<file path="src/rtl/bt_vec_pkg.sv">
// Shared constants for the vector operand path: frame geometry, loader
// state encodings and component slot indices used by the loader, the
// cross-product stage and the result serializer.
package bt_vec_pkg;

  localparam int BYTES_PER_COMP = 4;
  localparam int NUM_COMP       = 6;
  localparam int FRAME_BYTES    = BYTES_PER_COMP * NUM_COMP;
  localparam int COMP_W         = 8 * BYTES_PER_COMP;
  localparam int CNT_W          = $clog2(FRAME_BYTES);

  typedef enum logic [1:0] {
    ST_IDLE = 2'd0,
    ST_LOAD = 2'd1,
    ST_HOLD = 2'd2
  } ld_state_t;

  localparam int IDX_AX = 0;
  localparam int IDX_AY = 1;
  localparam int IDX_AZ = 2;
  localparam int IDX_BX = 3;
  localparam int IDX_BY = 4;
  localparam int IDX_BZ = 5;

endpackage

</file>
<file path="src/rtl/frame_timeout_counter.sv">
// Idle-cycle watchdog for a partially received frame.
// Latency: o_expired rises the cycle after the TIMEOUT_CYCLES-th enabled idle cycle.
// Backpressure: none; i_clr restarts the count, TIMEOUT_CYCLES=0 never expires.
// Ports: clk/rst (sync, active-high); i_clr clears; i_en counts; o_expired registered flag.
module frame_timeout_counter #(
  parameter int TIMEOUT_CYCLES = 16
) (
  input  logic clk,
  input  logic rst,
  input  logic i_clr,
  input  logic i_en,
  output logic o_expired
);

  localparam int CW = (TIMEOUT_CYCLES < 2) ? 1 : $clog2(TIMEOUT_CYCLES + 1);

  logic [CW-1:0] r_count;
  logic          r_expired;

  always_ff @(posedge clk) begin
    if (rst || i_clr) begin
      r_count   <= '0;
      r_expired <= 1'b0;
    end else if (i_en && (TIMEOUT_CYCLES > 0)) begin
      // Saturate so a stalled owner cannot wrap back into a fresh window.
      if (r_count != CW'(TIMEOUT_CYCLES)) begin
        r_count <= r_count + 1'b1;
      end
      r_expired <= (r_count == CW'(TIMEOUT_CYCLES - 1));
    end
  end

  assign o_expired = r_expired;

endmodule

</file>
<file path="src/rtl/vector_frame_loader.sv">
// Byte-serial loader: packs a 24-byte little-endian frame into six signed Q16.16 operands.
// Latency: out_valid one cycle after the last byte handshake; all outputs registered.
// Backpressure: in_ready is low while the set is held; released by out_valid && out_ready.
// Ports: clk/rst (sync, active-high); in_data/in_valid/in_sof/in_ready byte stream;
//        out_ax..out_bz/out_valid/out_ready operand set; frame_err pulse; busy (LOAD or HOLD).
module vector_frame_loader #(
  parameter int TIMEOUT_CYCLES = 16
) (
  input  logic        clk,
  input  logic        rst,
  input  logic [7:0]  in_data,
  input  logic        in_valid,
  input  logic        in_sof,
  output logic        in_ready,
  output logic [31:0] out_ax,
  output logic [31:0] out_ay,
  output logic [31:0] out_az,
  output logic [31:0] out_bx,
  output logic [31:0] out_by,
  output logic [31:0] out_bz,
  output logic        out_valid,
  input  logic        out_ready,
  output logic        frame_err,
  output logic        busy
);

  import bt_vec_pkg::*;

  ld_state_t                        r_state;
  logic [CNT_W-1:0]                 r_cnt;
  logic [NUM_COMP-1:0][COMP_W-1:0]  r_comp;
  logic                             r_in_ready;
  logic                             r_out_valid;
  logic                             r_busy;
  logic                             r_err;

  logic       w_acc;
  logic       w_expired;
  logic       w_timeout;
  logic [2:0] w_comp_idx;
  logic [1:0] w_lane;

  assign w_acc      = in_valid && r_in_ready;
  assign w_timeout  = (r_state == ST_LOAD) && w_expired;
  // Four bytes per component: upper counter bits pick the slot, low bits the lane.
  assign w_comp_idx = r_cnt[CNT_W-1:2];
  assign w_lane     = r_cnt[1:0];

  frame_timeout_counter #(
    .TIMEOUT_CYCLES(TIMEOUT_CYCLES)
  ) u_timeout (
    .clk       (clk),
    .rst       (rst),
    .i_clr     (w_acc || (r_state != ST_LOAD)),
    .i_en      (r_state == ST_LOAD),
    .o_expired (w_expired)
  );

  always_ff @(posedge clk) begin
    if (rst) begin
      r_state     <= ST_IDLE;
      r_cnt       <= '0;
      r_comp      <= '0;
      r_in_ready  <= 1'b0;
      r_out_valid <= 1'b0;
      r_busy      <= 1'b0;
      r_err       <= 1'b0;
    end else begin
      r_err <= 1'b0;
      case (r_state)
        ST_IDLE, ST_LOAD: begin
          r_in_ready <= 1'b1;
          if (w_acc && in_sof) begin
            // Start or restart; an sof seen in LOAD (timed out or not) is one error.
            r_comp[IDX_AX][7:0] <= in_data;
            r_cnt               <= CNT_W'(1);
            r_state             <= ST_LOAD;
            r_busy              <= 1'b1;
            r_err               <= (r_state == ST_LOAD);
          end else if (w_timeout || (w_acc && (r_state == ST_IDLE))) begin
            // An expired frame makes this cycle behave as IDLE, so a stray
            // non-sof byte here is dropped under the same single error pulse.
            r_cnt   <= '0;
            r_state <= ST_IDLE;
            r_busy  <= 1'b0;
            r_err   <= 1'b1;
          end else if (w_acc) begin
            r_comp[w_comp_idx][{w_lane, 3'b000} +: 8] <= in_data;
            r_cnt <= r_cnt + 1'b1;
            if (r_cnt == CNT_W'(FRAME_BYTES - 1)) begin
              r_cnt       <= '0;
              r_state     <= ST_HOLD;
              r_in_ready  <= 1'b0;
              r_out_valid <= 1'b1;
            end
          end
        end
        ST_HOLD: begin
          if (r_out_valid && out_ready) begin
            r_state     <= ST_IDLE;
            r_out_valid <= 1'b0;
            r_in_ready  <= 1'b1;
            r_busy      <= 1'b0;
          end
        end
        default: begin
          r_state    <= ST_IDLE;
          r_busy     <= 1'b0;
          r_in_ready <= 1'b1;
        end
      endcase
    end
  end

  assign in_ready  = r_in_ready;
  assign out_valid = r_out_valid;
  assign busy      = r_busy;
  assign frame_err = r_err;
  assign out_ax    = r_comp[IDX_AX];
  assign out_ay    = r_comp[IDX_AY];
  assign out_az    = r_comp[IDX_AZ];
  assign out_bx    = r_comp[IDX_BX];
  assign out_by    = r_comp[IDX_BY];
  assign out_bz    = r_comp[IDX_BZ];

endmodule

</file>
<file path="config.mk">
export PLATFORM = asap7
export DESIGN_NAME = vector_frame_loader
export DESIGN_NICKNAME = d
export VERILOG_FILES = /design/src/rtl/bt_vec_pkg.sv /design/src/rtl/frame_timeout_counter.sv /design/src/rtl/vector_frame_loader.sv
export SDC_FILE = /design/constraint.sdc
export NUM_CORES = 1
export LEC_CHECK = 0
export BUFFER_PORTS_ARGS = -buffer_cell BUFx2_ASAP7_75t_R
export CORE_AREA = 1 1 17.6 17.8
export CORNER = WC
export CTS_BUF_LIST = BUFx16f_ASAP7_75t_R
export DETAILED_ROUTE_END_ITERATION = 12
export DIE_AREA = 0 0 18.6 18.8
export PLACE_DENSITY = 0.79
export SLEW_MARGIN = 20
export SYNTH_ARGS = -nofsm -noshare
export SYNTH_HDL_FRONTEND = slang
export SYNTH_SLANG_ARGS = --single-unit
</file>
<file path="constraint.sdc">
# times in ps, capacitances in fF
create_clock -name clk -period 870 [get_ports clk]
set_clock_uncertainty 10 [all_clocks]
set_input_delay 43.5 -clock clk [delete_from_list [all_inputs] [get_ports clk]]
set_output_delay 43.5 -clock clk [all_outputs]
set_load 1 [all_outputs]
</file>
## Word level (Yosys, flattened, before mapping)

Index checks and enable logic that the tools add are counted.

- Input port bits: 13
- Logic and storage cells: 95
- Bits in registers: 209
- Output and inout bits: 196

- Magnitude comparators: 2
- Mux-type cells: 33
- Add/sub/neg operators: 3
- Shifts and indexed selects: 2
- Equal/unequal tests: 15
- Reduce and logical (&&, ||, !) cells: 22
- Bitwise operators: 3

Operators by type and width:

| cell | count |
|---|---|
| bitwise mux 192 bit | 1 |
| demux 32 bit (select 3 bit) | 1 |
| two-way mux 32 bit | 1 |
| variable shift 8 x 7 -> 32 bit, first input constant | 1 |
| indexed part select 8 x 7 -> 32 bit | 1 |
| two-way mux 8 bit | 3 |
| two-way mux 5 bit | 4 |
| two-way mux 1 bit | 14 |
| != test 2 bit, second input constant | 6 |
| adder 5 x 1 -> 5 bit, second input constant | 2 |
| two-way mux 2 bit | 5 |
| != test 4 bit, second input constant | 2 |
| negator 5 -> 7 bit | 1 |
| logical AND 1 bit | 6 |
| case mux 1 bit (2 select lines) | 3 |
| AND reduction 2 bit | 3 |
| AND reduction 3 bit | 2 |
| AND reduction 6 bit | 1 |
| == test 5 x 4 -> 1 bit, second input constant | 1 |
| == test 5 bit, second input constant | 1 |
| != test 5 bit, second input constant | 1 |
| < comparator 3 x 4 -> 1 bit, second input constant | 1 |
| case mux 2 bit (2 select lines) | 1 |
| AND reduction 4 bit | 1 |
| other kinds (11) | 17 |

## Depth between registers and ports, before layout

Gate-level depths: netlist of run 1.

- Depth in word-level cells: 8
- Gate-level depth with buffers: 9
- Gate-level depth less buffers: 5

## Modules after synthesis

Synthesis of run 1 repeated with hierarchy kept, for this count alone.

- Cells, all modules: 1159
- Area total of the unflattened synthesis: 144.138 µm²

Modules (own cells, without submodules):

| module | cells an instance | area an instance (µm²) | seq. area each (µm²) | times used |
|---|---|---|---|---|
| vector_frame_loader | 1132 | 140.303 | 59.195 | 1 |
| frame_timeout_counter | 27 | 3.835 | 1.750 | 1 |

## Worst setup path before layout of run 1

No wires, ideal clock.

- Kind: register to register
- Start: reg r_state[0]
- End: reg r_comp, in the netlist out_ay[14]
- Arrival time: 444.7 ps
- Path buffers: 5
- Period minus slack after synthesis: 481.5 ps
- Setup time: 26.8 ps
- Cell stages (with the launch flop): 10
- Path slack: 388.5 ps
- Data required time: 833.2 ps
- Cells stage by stage: DFFHQNx1 BUFx6f OR4x1 BUFx6f OR5x1 BUFx6f BUFx12f NAND2x1 OA211x2 BUFx6f

- Cells in the longest elaborated chain, start to end: 5
- Elaborated cells between the ends (all ways): 8
- Those cells by class: eq/ne (1); bitwise (1); reduce/logical (6)

RTL lines:

| what | line | source |
|---|---|---|
| from (decl) | vector_frame_loader.sv:29 | `ld_state_t r_state;` |
| from (signal assigned) | vector_frame_loader.sv:61 | `r_state <= ST_IDLE;` |
| from (signal assigned) | vector_frame_loader.sv:77 | `r_state <= ST_LOAD;` |
| from (signal assigned) | vector_frame_loader.sv:84 | `r_state <= ST_IDLE;` |
| == test 2 x 1 -> 1 bit or logical NOT 2 bit (tied branches) | vector_frame_loader.sv:44, vector_frame_loader.sv:70, vector_frame_loader.sv:80 |  |
| logical AND 1 bit, on equally long branches | vector_frame_loader.sv:44, vector_frame_loader.sv:80 |  |
| logical OR 1 bit | vector_frame_loader.sv:80 | `end else if (w_timeout \|\| (w_acc && (r_state == ST_IDLE))) begin` |
| NOT 1 bit (no source line) | n/a |  |
| AND reduction 4 bit (no source line) (*) | n/a |  |
| to (signal, indexed assignment) | vector_frame_loader.sv:75 | `r_comp[IDX_AX][7:0] <= in_data;` |
| to (signal, indexed assignment) | vector_frame_loader.sv:88 | `r_comp[w_comp_idx][{w_lane, 3'b000} +: 8] <= in_data;` |
| to (decl) | vector_frame_loader.sv:31 | `logic [NUM_COMP-1:0][COMP_W-1:0] r_comp;` |

Mark *: on every way between the ends. The rest lies on a longest branch, timed or not.
A chain may end at the register's enable or synchronous reset.

## Final worst setup path of run 1

- Start: reg r_cnt[2]
- End: reg r_comp, in the netlist out_ax[6]

- Cells in the longest elaborated chain, start to end: 8
- Elaborated cells between the ends (all ways): 9
- Those cells by class: order compare (2); mux (6); reduce/logical (1)

RTL lines:

| what | line | source |
|---|---|---|
| from (decl) | vector_frame_loader.sv:30 | `logic [CNT_W-1:0] r_cnt;` |
| from (signal assigned) | vector_frame_loader.sv:89 | `r_cnt <= r_cnt + 1'b1;` |
| < comparator 3 x 4 -> 1 bit (not written as such) or greater-or-equal comparator 3 x 1 -> 1 bit (tied branches) | vector_frame_loader.sv:88 |  |
| logical AND 1 bit (not written as such) | vector_frame_loader.sv:88 |  |
| two-way mux 32 bit (not written as such) | vector_frame_loader.sv:88 |  |
| demux 32 bit (select 3 bit) (*) | vector_frame_loader.sv:88 |  |
| bitwise mux 192 bit (*) | vector_frame_loader.sv:88 |  |
| two-way mux 8 bit (*) | vector_frame_loader.sv:87 | `end else if (w_acc) begin` |
| two-way mux 8 bit (*) | vector_frame_loader.sv:80 |  |
| two-way mux 8 bit (*) | vector_frame_loader.sv:73 | `if (w_acc && in_sof) begin` |

Mark *: on every way between the ends. The rest lies on a longest branch, timed or not. The select of a mux whose other input is x is not followed.

==> flow_metrics.env, run 1 <==
export IMPL_status="finished, final reports clean"
export IMPL_grt_pass1_vias=8224
export IMPL_postCtsHoldBufs=0
export IMPL_grt_pass1_wl_um=4290
export IMPL_finalSetupTns_ps=0
export IMPL_die_height_um=18.8
export IMPL_criticalPathCategory="reg2reg"
export IMPL_cts_tree="done"
export IMPL_cp_slowest_cell="DFFHQNx1"
export IMPL_crit_arrival_ps=601
export IMPL_drive_above_1_share=0.373
export IMPL_mostFrequentLayoutCells="216 x INVx1, 209 x DFFHQNx1, 209 x BUFx2"
export IMPL_hold_path_end="r_state[0]"
export IMPL_vias=9044
export IMPL_antenna_cells_inserted=0
export IMPL_clk_latency_ps=89
export IMPL_placementRows=61
export IMPL_synth_net_count=1186
export IMPL_hold_slack_ps=23.4
export IMPL_finalMaxSlewViolations=0
export IMPL_setup_viol=0
export IMPL_grtUsageTotal=0.0937
export IMPL_cts_buffer_depth=3
export IMPL_final_common_cell="INVx1"
export IMPL_wl_um=2810
export IMPL_cts_root_buf="BUFx16f"
export IMPL_numCtsBuffers=13
export IMPL_rr_endpoint="out_ax[6]"
export IMPL_r2r_setup_slack_ps=326
export IMPL_slew_headroom=0.292
export IMPL_area_growth_pct=0.669
export IMPL_final_hold_viol_count=0
export IMPL_crit_chain="INVx1, OR5x2, AO21x1, NAND2x1, OA211x2"
export IMPL_drv_cap=0
export IMPL_holdCritStartpoint="in_valid"
export IMPL_cp_required_ps=927
export IMPL_syn_avg_cell_area_um2=0.126
export IMPL_fp_coreArea_um2=272
export IMPL_swShare=0.220
export IMPL_crit_fanout=16
export IMPL_post_cts_resized=0
export IMPL_postCtsSetupRepairBufs=0
export IMPL_grt_ovfl_total=0
export IMPL_hold_depth=4
export IMPL_yosysTopAreaCell="DFFHQNx1"
export IMPL_tightest_slew_ps=227
export IMPL_cp_end_kind="flip-flop"
export IMPL_hold_class="in2reg"
export IMPL_fmax_mhz=1840
export IMPL_grt_max_degree=64
export IMPL_die_x_um=18.6
export IMPL_reg2regPathDepth=5
export IMPL_clk_pin_slew_ps=24
export IMPL_drt_iter0_markers=297
export IMPL_period_needed_ps=544
export IMPL_syn_area_um2=148
export IMPL_ys_ff_latch=209
export IMPL_synthArstFlopShare=0
export IMPL_wire_per_inst_um=2.19
export IMPL_yosysSeqAreaShare=0.411
export IMPL_dp_hpwl_um=1900
export IMPL_synth_flop_cell="DFFHQNx1"
export IMPL_gp_congestion=0.549
export IMPL_io_pins=209
export IMPL_critPathMaxStageDelay_ps=145
export IMPL_via_per_inst=7.05
export IMPL_internal_power_mw=0.320
export IMPL_nets=1167
export IMPL_synthDominantCellAreaShare=0.411
export IMPL_p_switching_mw=0.0910
export IMPL_syn_inst=1173
export IMPL_rsz0062_at_grt="no"
export IMPL_comb_power_share=0.048
export IMPL_yosys_top_cells_area="DFFHQNx1 41%, OA211x2 12%, NAND2x1 9.7%, INVx1 6.3%, BUFx3 5.4%"
export IMPL_drt_pass1_iterations=4
export IMPL_p_leak_nw=2220
export IMPL_peakVddDrop_uv=2390
export IMPL_r2r_start="r_cnt[2]"
export IMPL_drc=0
export IMPL_power_frac_seq=0.550
export IMPL_powerDensity_nw_per_um2=2770
export IMPL_die_area_um2=350
export IMPL_period_share=0.625
export IMPL_clock_sinks=209
export IMPL_synth_distinct_cells=37
export IMPL_ctsHtreeMaxLevel=1
export IMPL_ant_nets=0
export IMPL_final_util=0.548
export IMPL_p_clk_frac=0.403
export IMPL_start_util=0.545
export IMPL_ys_warn_count=1
export IMPL_startpoint_type="flip-flop"
export IMPL_port_buffers=208
==> Yosys cell counts, drive strengths merged (3+ instances only) <==
cell    instances
OA211         157
OR3             8
AND5            6
OR5            13
AO21           46
OR2             3
DFFHQN        209
BUF           247
OR4            11
OAI21           3
AO32            3
AND2           16
NOR2            4
NAND2         164
INV           217
AND3           10
AND4            4
NOR3           40
==> flip-flops by register name (all words and copies together) (netlist names) <==
register / flops
busy: 1
frame_err: 1
in_ready: 1
out_ax: 32
out_ay: 32
out_az: 32
out_bx: 32
out_by: 32
out_bz: 32
out_valid: 1
r_cnt: 5
r_state: 2
u_timeout.o_expired: 1
u_timeout.r_count: 5
==> cell families after synthesis <==
group / count (synthesis) / synth area share
xor+xnor: 3 / 0.00325
simple gates: 279 / 0.197
compound gates: 218 / 0.164
buf+inv: 464 / 0.225
flops: 209 / 0.411
==> how the worst max path moves through the flow <==
stage | end | startpoint | slack (ps)
6_report | out_ax[6] | r_cnt[2] | 326
3_5_place_dp | out_ax[6] | r_cnt[2] | 332
5_1_grt | out_ax[5] | r_cnt[2] | 305
4_1_cts | out_ax[6] | r_cnt[2] | 332
2_1_floorplan | out_ay[14] | r_state[0] | 388
3_3_place_gp | out_ax[5] | r_cnt[2] | 341
==> metal layers <==
layer  GRT usage  share of wire  routed length (um)
M3         0.183           0.46                1300
M7             0              0                   0
M5        0.0200          0.031                  86
M2         0.225           0.40                1110
M4        0.0318           0.11                 310
M6             0              0                   0
==> through the flow <==
stage	setup WS (ps)	total power, mW	cell area (um2)	cells
floorplan	388	0.252	148	1173
global placement	341	0.254	143	1259
detailed placement	332	0.255	144	1261
CTS	332	0.415	149	1282
global route	305	0.422	149	1282
finish	326	0.414	149	1282
==> worst max-delay path, delay by kind of cell, from the launching register on <==
family	cells	cell delay (ps)
buffers and inverters	1	87
and+or+nand+nor	2	130
DFF	1	145
AOI/OAI and AO/OA	2	142
==> area by class of cell <==
type,instances,area [um2]
Fill cell,1388,123
Sequential cell,209,60.9
Multi-Input combinational cell,500,53.9
Timing Repair Buffer,213,16.1
Inverter,217,9.56
Clock buffer,14,4.49
Tap cell,122,3.56
Clock inverter,7,0.656
==> power by group through the flow <==
stage	logic, mW	registers [mW]	clock network, mW
2_1_floorplan	0.0176	0.234	0
3_3_place_gp	0.0190	0.235	0
3_5_place_dp	0.0198	0.235	0
4_1_cts	0.0198	0.227	0.167
5_1_grt	0.0208	0.227	0.174
6_report	0.0197	0.227	0.167
Note: power is estimated with default switching activity, not from simulation.
==> run 2, diff against run 1 <==
--- a/config.mk
+++ b/config.mk
@@ -6,12 +6,12 @@
 export NUM_CORES = 1
 export LEC_CHECK = 0
 export BUFFER_PORTS_ARGS = -buffer_cell BUFx2_ASAP7_75t_R
-export CORE_AREA = 1 1 17.6 17.8
+export CORE_AREA = 1 1 18.2 18.4
 export CORNER = WC
 export CTS_BUF_LIST = BUFx16f_ASAP7_75t_R
 export DETAILED_ROUTE_END_ITERATION = 12
-export DIE_AREA = 0 0 18.6 18.8
-export PLACE_DENSITY = 0.79
+export DIE_AREA = 0 0 19.2 19.4
+export PLACE_DENSITY = 0.77
 export SLEW_MARGIN = 20
 export SYNTH_ARGS = -nofsm -noshare
 export SYNTH_HDL_FRONTEND = slang
==> constraint.sdc (replaced) <==
# times in ps, capacitances in fF
create_clock -name clk -period 480 [get_ports clk]
set_clock_uncertainty 10 [all_clocks]
set_input_delay 24 -clock clk [delete_from_list [all_inputs] [get_ports clk]]
set_output_delay 24 -clock clk [all_outputs]
set_load 1 [all_outputs]
==> run 2 against run 1 <==
Effect of this change:
- non-clock buffer count is 34 higher
- cell area increased by 2.3%
- count of clock-buffer cells in the layout rose by 1
- cell count rose by 3.0%
- utilization shrank 3.4 points
- via count is 2.7% higher
- critical path depth up 1
- die area grew 6.5%
- flip-flop and latch count unchanged
==> flow_metrics.env, run 2 (synthesized netlist as in run 1, its figures left out) <==
export IMPL_io_pins=209
export IMPL_dp_hpwl_um=1890
export IMPL_drive_above_1_share=0.392
export IMPL_drv_cap=0
export IMPL_powerDensity_nw_per_um2=5000
export IMPL_start_util=0.500
export IMPL_cts_tree="done"
export IMPL_nets=1201
export IMPL_crit_fanout=16
export IMPL_grt_pass1_wl_um=4320
export IMPL_wire_per_inst_um=2.17
export IMPL_critPathMaxStageDelay_ps=105
export IMPL_via_per_inst=7.03
export IMPL_hold_slack_ps=3.87
export IMPL_clk_pin_slew_ps=25
export IMPL_slew_headroom=0.391
export IMPL_cts_buffer_depth=3
export IMPL_setup_viol=0
export IMPL_clock_sinks=209
export IMPL_startpoint_type="flip-flop"
export IMPL_grt_max_degree=61
export IMPL_fp_coreArea_um2=297
export IMPL_fmax_mhz=2160
export IMPL_grt_ovfl_total=0
export IMPL_cts_root_buf="BUFx16f"
export IMPL_p_leak_nw=2330
export IMPL_cp_end_kind="flip-flop"
export IMPL_finalMaxSlewViolations=0
export IMPL_reg2regPathDepth=6
export IMPL_hold_class="in2reg"
export IMPL_die_area_um2=372
export IMPL_hold_path_end="r_cnt[0]"
export IMPL_cp_startpoint="r_state[1]"
export IMPL_antenna_cells_inserted=0
export IMPL_criticalPathCategory="reg2reg"
export IMPL_period_share=0.964
export IMPL_fin_area_um2=153
export IMPL_holdCritStartpoint="in_sof"
export IMPL_grtUsageTotal=0.0884
export IMPL_multi_input_area_um2=53.9
export IMPL_grt_pass1_vias=8270
export IMPL_clk_latency_ps=91
export IMPL_drt_pass1_iterations=4
export IMPL_period_needed_ps=463
export IMPL_finalSetupTns_ps=0
export IMPL_drt_iter0_markers=345
export IMPL_placementRows=64
export IMPL_status="finished, final reports clean"
export IMPL_timing_critical_path_buf_inv=2
export IMPL_die_x_um=19.2
export IMPL_rsz0062_at_grt="no"
export IMPL_numCtsBuffers=13
export IMPL_cp_required_ps=537
export IMPL_crit_chain="INVx1, OR4x1, OR5x1, BUFx3, NAND2x1, OA211x2"
export IMPL_ctsHtreeMaxLevel=1
export IMPL_r2r_start="r_state[1]"
export IMPL_final_hold_viol_count=0
export IMPL_final_common_cell="BUFx2"
export IMPL_area_growth_pct=3.01
export IMPL_sequential_cell_area_um2=60.9
export IMPL_n_fill_cell=1489
export IMPL_wl_um=2870
export IMPL_tightest_slew_ps=195
export IMPL_port_buffers=208
export IMPL_ant_nets=0
export IMPL_r2r_setup_slack_ps=17
export IMPL_gp_congestion=0.566
export IMPL_cp_slowest_cell="OR4x1"
export IMPL_drc=0
export IMPL_mostFrequentLayoutCells="223 x BUFx2, 214 x INVx1, 209 x DFFHQNx1"
export IMPL_crit_arrival_ps=520
export IMPL_path_delay_family="simple AND/OR/NAND/NOR gates"
export IMPL_die_height_um=19.4
export IMPL_peakVddDrop_uv=2080
export IMPL_hold_depth=3
export IMPL_rr_endpoint="out_ay[14]"
export IMPL_vias=9284
export IMPL_placed_cell_area_um2=145
## run 2: cell count changes in the layout (fill, tap and decap cells not counted)
cell,delta
BUFx2,+14
BUFx6f,+12
BUFx3,+10
INVx1,-2
BUFx16f,-1
CKINVDCx5p33,-1
CKINVDCx8,+1
INVx2,-1
INVx6,+1
## run 2: through the flow
| stage | instances | util | setup slack [ps] | total power, mW |
|---|---|---|---|---|
| after floorplan | 1173 | - | -1.54 | 0.455 |
| after global placement | 1281 | 0.489 | 14.5 | 0.460 |
| after detailed placement | 1281 | 0.489 | 6.66 | 0.460 |
| after CTS | 1303 | 0.508 | 0.568 | 0.765 |
| after global routing | 1321 | 0.515 | 2.13 | 0.778 |
| final | 1321 | 0.515 | 17.3 | 0.763 |
## run 2: worst max path at each step
stage / endpoint / slack (ps) / cells after the start
after CTS: out_ax[17] / 0.6 / 5
after floorplan: out_ay[14] / -2 / 9
final: out_ay[14] / 17 / 6
after global routing: out_ax[25] / 2 / 5
after detailed placement: out_ax[17] / 7 / 5
after global placement: out_az[3] / 14 / 5
## run 2: cell type report
cell class	count	area share
clock inverters	5	0.00401
clock buffers	15	0.0315
inverters	217	0.0627
flip-flops and latches	209	0.399
well taps	128	0.0244
repair buffers	247	0.125
multi-input cells	500	0.353
## run 2: per-layer routing
metal | global-route usage | wire length [um] | share of wire
M4 | 0.0312 | 326 | 0.11
M3 | 0.165 | 1300 | 0.45
M2 | 0.218 | 1160 | 0.40
M5 | 0.0190 | 81 | 0.028
M7 | 0 | 0 | 0
M6 | 0 | 0 | 0
## run 2: repair_timing
item | CTS | global route
pin swaps | 1 | 9
gates resized for setup | 0 | 1
setup buffers | 0 | 18
endpoints found under the hold margin | 2 | 0
cloned | 0 | 0
hold buffers | 2 | 0
setup endpoints to repair | 1 | 71
## run 2: worst min-delay path, cell delays in order
cell     delay (ps)
BUFx2            35
AO221x1          42
AND3x1           23
## run 2: power by group
group	total, mW	internal [mW]	switching [mW]	leakage [nW]
clock network	0.317	0.173	0.144	113
registers	0.411	0.409	0.00161	525
logic	0.0349	0.00995	0.0232	1690
total	0.763	0.592	0.169	2330
==> run 3, diff against run 2 <==
--- a/config.mk
+++ b/config.mk
@@ -6,12 +6,13 @@
 export NUM_CORES = 1
 export LEC_CHECK = 0
 export BUFFER_PORTS_ARGS = -buffer_cell BUFx2_ASAP7_75t_R
-export CORE_AREA = 1 1 18.2 18.4
+export CORE_AREA = 1 1 17.6 17.8
 export CORNER = WC
 export CTS_BUF_LIST = BUFx16f_ASAP7_75t_R
 export DETAILED_ROUTE_END_ITERATION = 12
-export DIE_AREA = 0 0 19.2 19.4
-export PLACE_DENSITY = 0.77
+export DIE_AREA = 0 0 18.6 18.8
+export PLACE_DENSITY = 0.79
+export RECOVER_POWER = 50
 export SLEW_MARGIN = 20
 export SYNTH_ARGS = -nofsm -noshare
 export SYNTH_HDL_FRONTEND = slang
==> constraint.sdc (replaced) <==
# times in ps, capacitances in fF
create_clock -name clk -period 490 [get_ports clk]
set_clock_uncertainty 10 [all_clocks]
set_input_delay 24.5 -clock clk [delete_from_list [all_inputs] [get_ports clk]]
set_output_delay 24.5 -clock clk [all_outputs]
set_load 1 [all_outputs]
==> run 3 against run 2 <==
Effect of this change:
- routed wire length is 2.0% lower
- first-iteration DRC count decreased by 14%
- highest routed layer unchanged
- global-route usage rose by 0.49 points
- largest cell class unchanged
==> flow_metrics.env, run 3 (synthesized netlist as in run 1, its figures left out) <==
export IMPL_cp_end_kind="flip-flop"
export IMPL_drive_above_1_share=0.385
export IMPL_period_needed_ps=474
export IMPL_start_util=0.545
export IMPL_cp_slowest_cell="AND5x2"
export IMPL_grt_pass1_vias=8257
export IMPL_grtUsageTotal=0.0933
export IMPL_setup_viol=0
export IMPL_drc=0
export IMPL_final_hold_viol_count=0
export IMPL_wl_um=2810
export IMPL_p_switching_mw=0.162
export IMPL_io_pins=209
export IMPL_post_cts_resized=0
export IMPL_cp_required_ps=564
export IMPL_drv_cap=0
export IMPL_slew_headroom=0.406
export IMPL_critPathMaxStageDelay_ps=114
export IMPL_grt_pass1_wl_um=4240
export IMPL_finalMaxSlewViolations=0
export IMPL_cts_buffer_depth=3
export IMPL_clock_sinks=209
export IMPL_swShare=0.224
export IMPL_fmax_mhz=2110
export IMPL_hold_depth=3
export IMPL_nets=1187
export IMPL_p_clk_frac=0.395
export IMPL_grt_ovfl_total=0
export IMPL_ctsHtreeMaxLevel=1
export IMPL_crit_fanout=19
export IMPL_n_fill_cell=1379
export IMPL_numCtsBuffers=13
export IMPL_cts_root_buf="BUFx16f"
export IMPL_dp_hpwl_um=1880
export IMPL_rsz0062_at_grt="no"
export IMPL_dp_cells=1273
export IMPL_die_height_um=18.8
export IMPL_reg2regPathDepth=5
export IMPL_instances_no_fill=1300
export IMPL_die_area_um2=350
export IMPL_cts_tree="done"
export IMPL_wire_per_inst_um=2.16
export IMPL_grt_max_degree=60
export IMPL_crit_chain="BUFx2, AND4x1, AND5x2, NOR3x1, AO21x1"
export IMPL_status="finished, final reports clean"
export IMPL_startpoint_type="flip-flop"
export IMPL_crit_arrival_ps=548
export IMPL_p_leak_nw=2270
export IMPL_antenna_cells_inserted=0
export IMPL_fin_area_um2=151
export IMPL_internal_power_mw=0.558
export IMPL_port_buffers=208
export IMPL_hold_class="in2reg"
export IMPL_tightest_slew_ps=190
export IMPL_powerDensity_nw_per_um2=4800
export IMPL_vias=9073
export IMPL_peakVddDrop_uv=4260
export IMPL_via_per_inst=6.98
export IMPL_placed_cell_area_um2=145
export IMPL_fp_coreArea_um2=272
export IMPL_mostFrequentLayoutCells="216 x BUFx2, 214 x INVx1, 209 x DFFHQNx1"
export IMPL_placementRows=61
export IMPL_drt_pass1_iterations=4
export IMPL_area_growth_pct=1.55
export IMPL_clk_latency_ps=91
export IMPL_ant_nets=0
export IMPL_period_share=0.968
export IMPL_drt_iter0_markers=297
export IMPL_finalSetupTns_ps=0
export IMPL_final_common_cell="BUFx2"
export IMPL_gp_congestion=0.539
export IMPL_criticalPathCategory="reg2reg"
export IMPL_die_x_um=18.6
export IMPL_clk_pin_slew_ps=23
export IMPL_power_frac_seq=0.558
export IMPL_comb_power_share=0.047
==> run 3: cell count changes in the layout (fill, tap and decap cells not counted), moves of 2 or more <==
cell	delta
BUFx2	-7
BUFx6f	-4
BUFx16f	-2
BUFx3	-2
==> run 3: path summary, 6_finish.rpt <==
| path | slack, ps | to | from |
|---|---|---|---|
| setup reg to reg | 16 | out_by[20] | r_state[1] |
| setup / recovery | 16 | out_by[20] | r_state[1] |
| hold / removal | 4 | r_cnt[0] | in_sof |
| hold reg to reg | 90 | u_timeout.o_expired | u_timeout.r_count[4] |
==> run 3: area by class of cell <==
type	instances	area, um2	share of cell area
sequential	209	60.9	0.405
multi-input combinational	500	53.9	0.358
timing repair buffer	233	17.7	0.118
inverter	217	9.56	0.0635
clock buffer	13	4.17	0.0277
tap	122	3.56	0.0236
clock inverter	6	0.671	0.00446
==> run 3: routing by layer <==
metal,routed length [um],vias to the layer above,GRT usage,share of wire
M7,0,-,0,0
M3,1270,579,0.176,0.45
M5,96,0,0.0220,0.034
M2,1120,4791,0.229,0.40
M1,-,3594,-,-
M6,0,0,0,0
M4,325,109,0.0323,0.12
==> run 3: critical path: cells and delay by family (launching register included) <==
family | cells | cell delay, ps
buffers and inverters | 1 | 75
flip-flops | 1 | 80
AO/OA/AOI/OAI | 1 | 42
AND/OR/NAND/NOR | 3 | 255
==> run 3: metrics by stage <==
stage | utilization | power [mW] | setup slack, ps | hold slack [ps]
floorplan | - | 0.446 | 8.46 | 51.5
global placement | 0.532 | 0.450 | 22.2 | 83.0
detailed placement | 0.532 | 0.450 | 17.7 | 83.6
CTS | 0.550 | 0.724 | 11.0 | 0.833
global route | 0.553 | 0.737 | 0.0613 | 0.999
finish | 0.553 | 0.722 | 15.9 | 4.34
==> run 3: power groups by stage <==
stage	logic [mW]	registers (mW)	clock network [mW]
floorplan	0.0297	0.416	0
global placement	0.0335	0.416	0
detailed placement	0.0336	0.416	0
CTS	0.0340	0.403	0.287
global route	0.0355	0.403	0.299
finish	0.0338	0.403	0.285
==> run 3: repair_timing <==
action	4_1_cts	5_1_grt
setup buffers	0	6
endpoints found under the hold margin	1	0
endpoints found under the setup margin	0	35
hold buffers	2	0
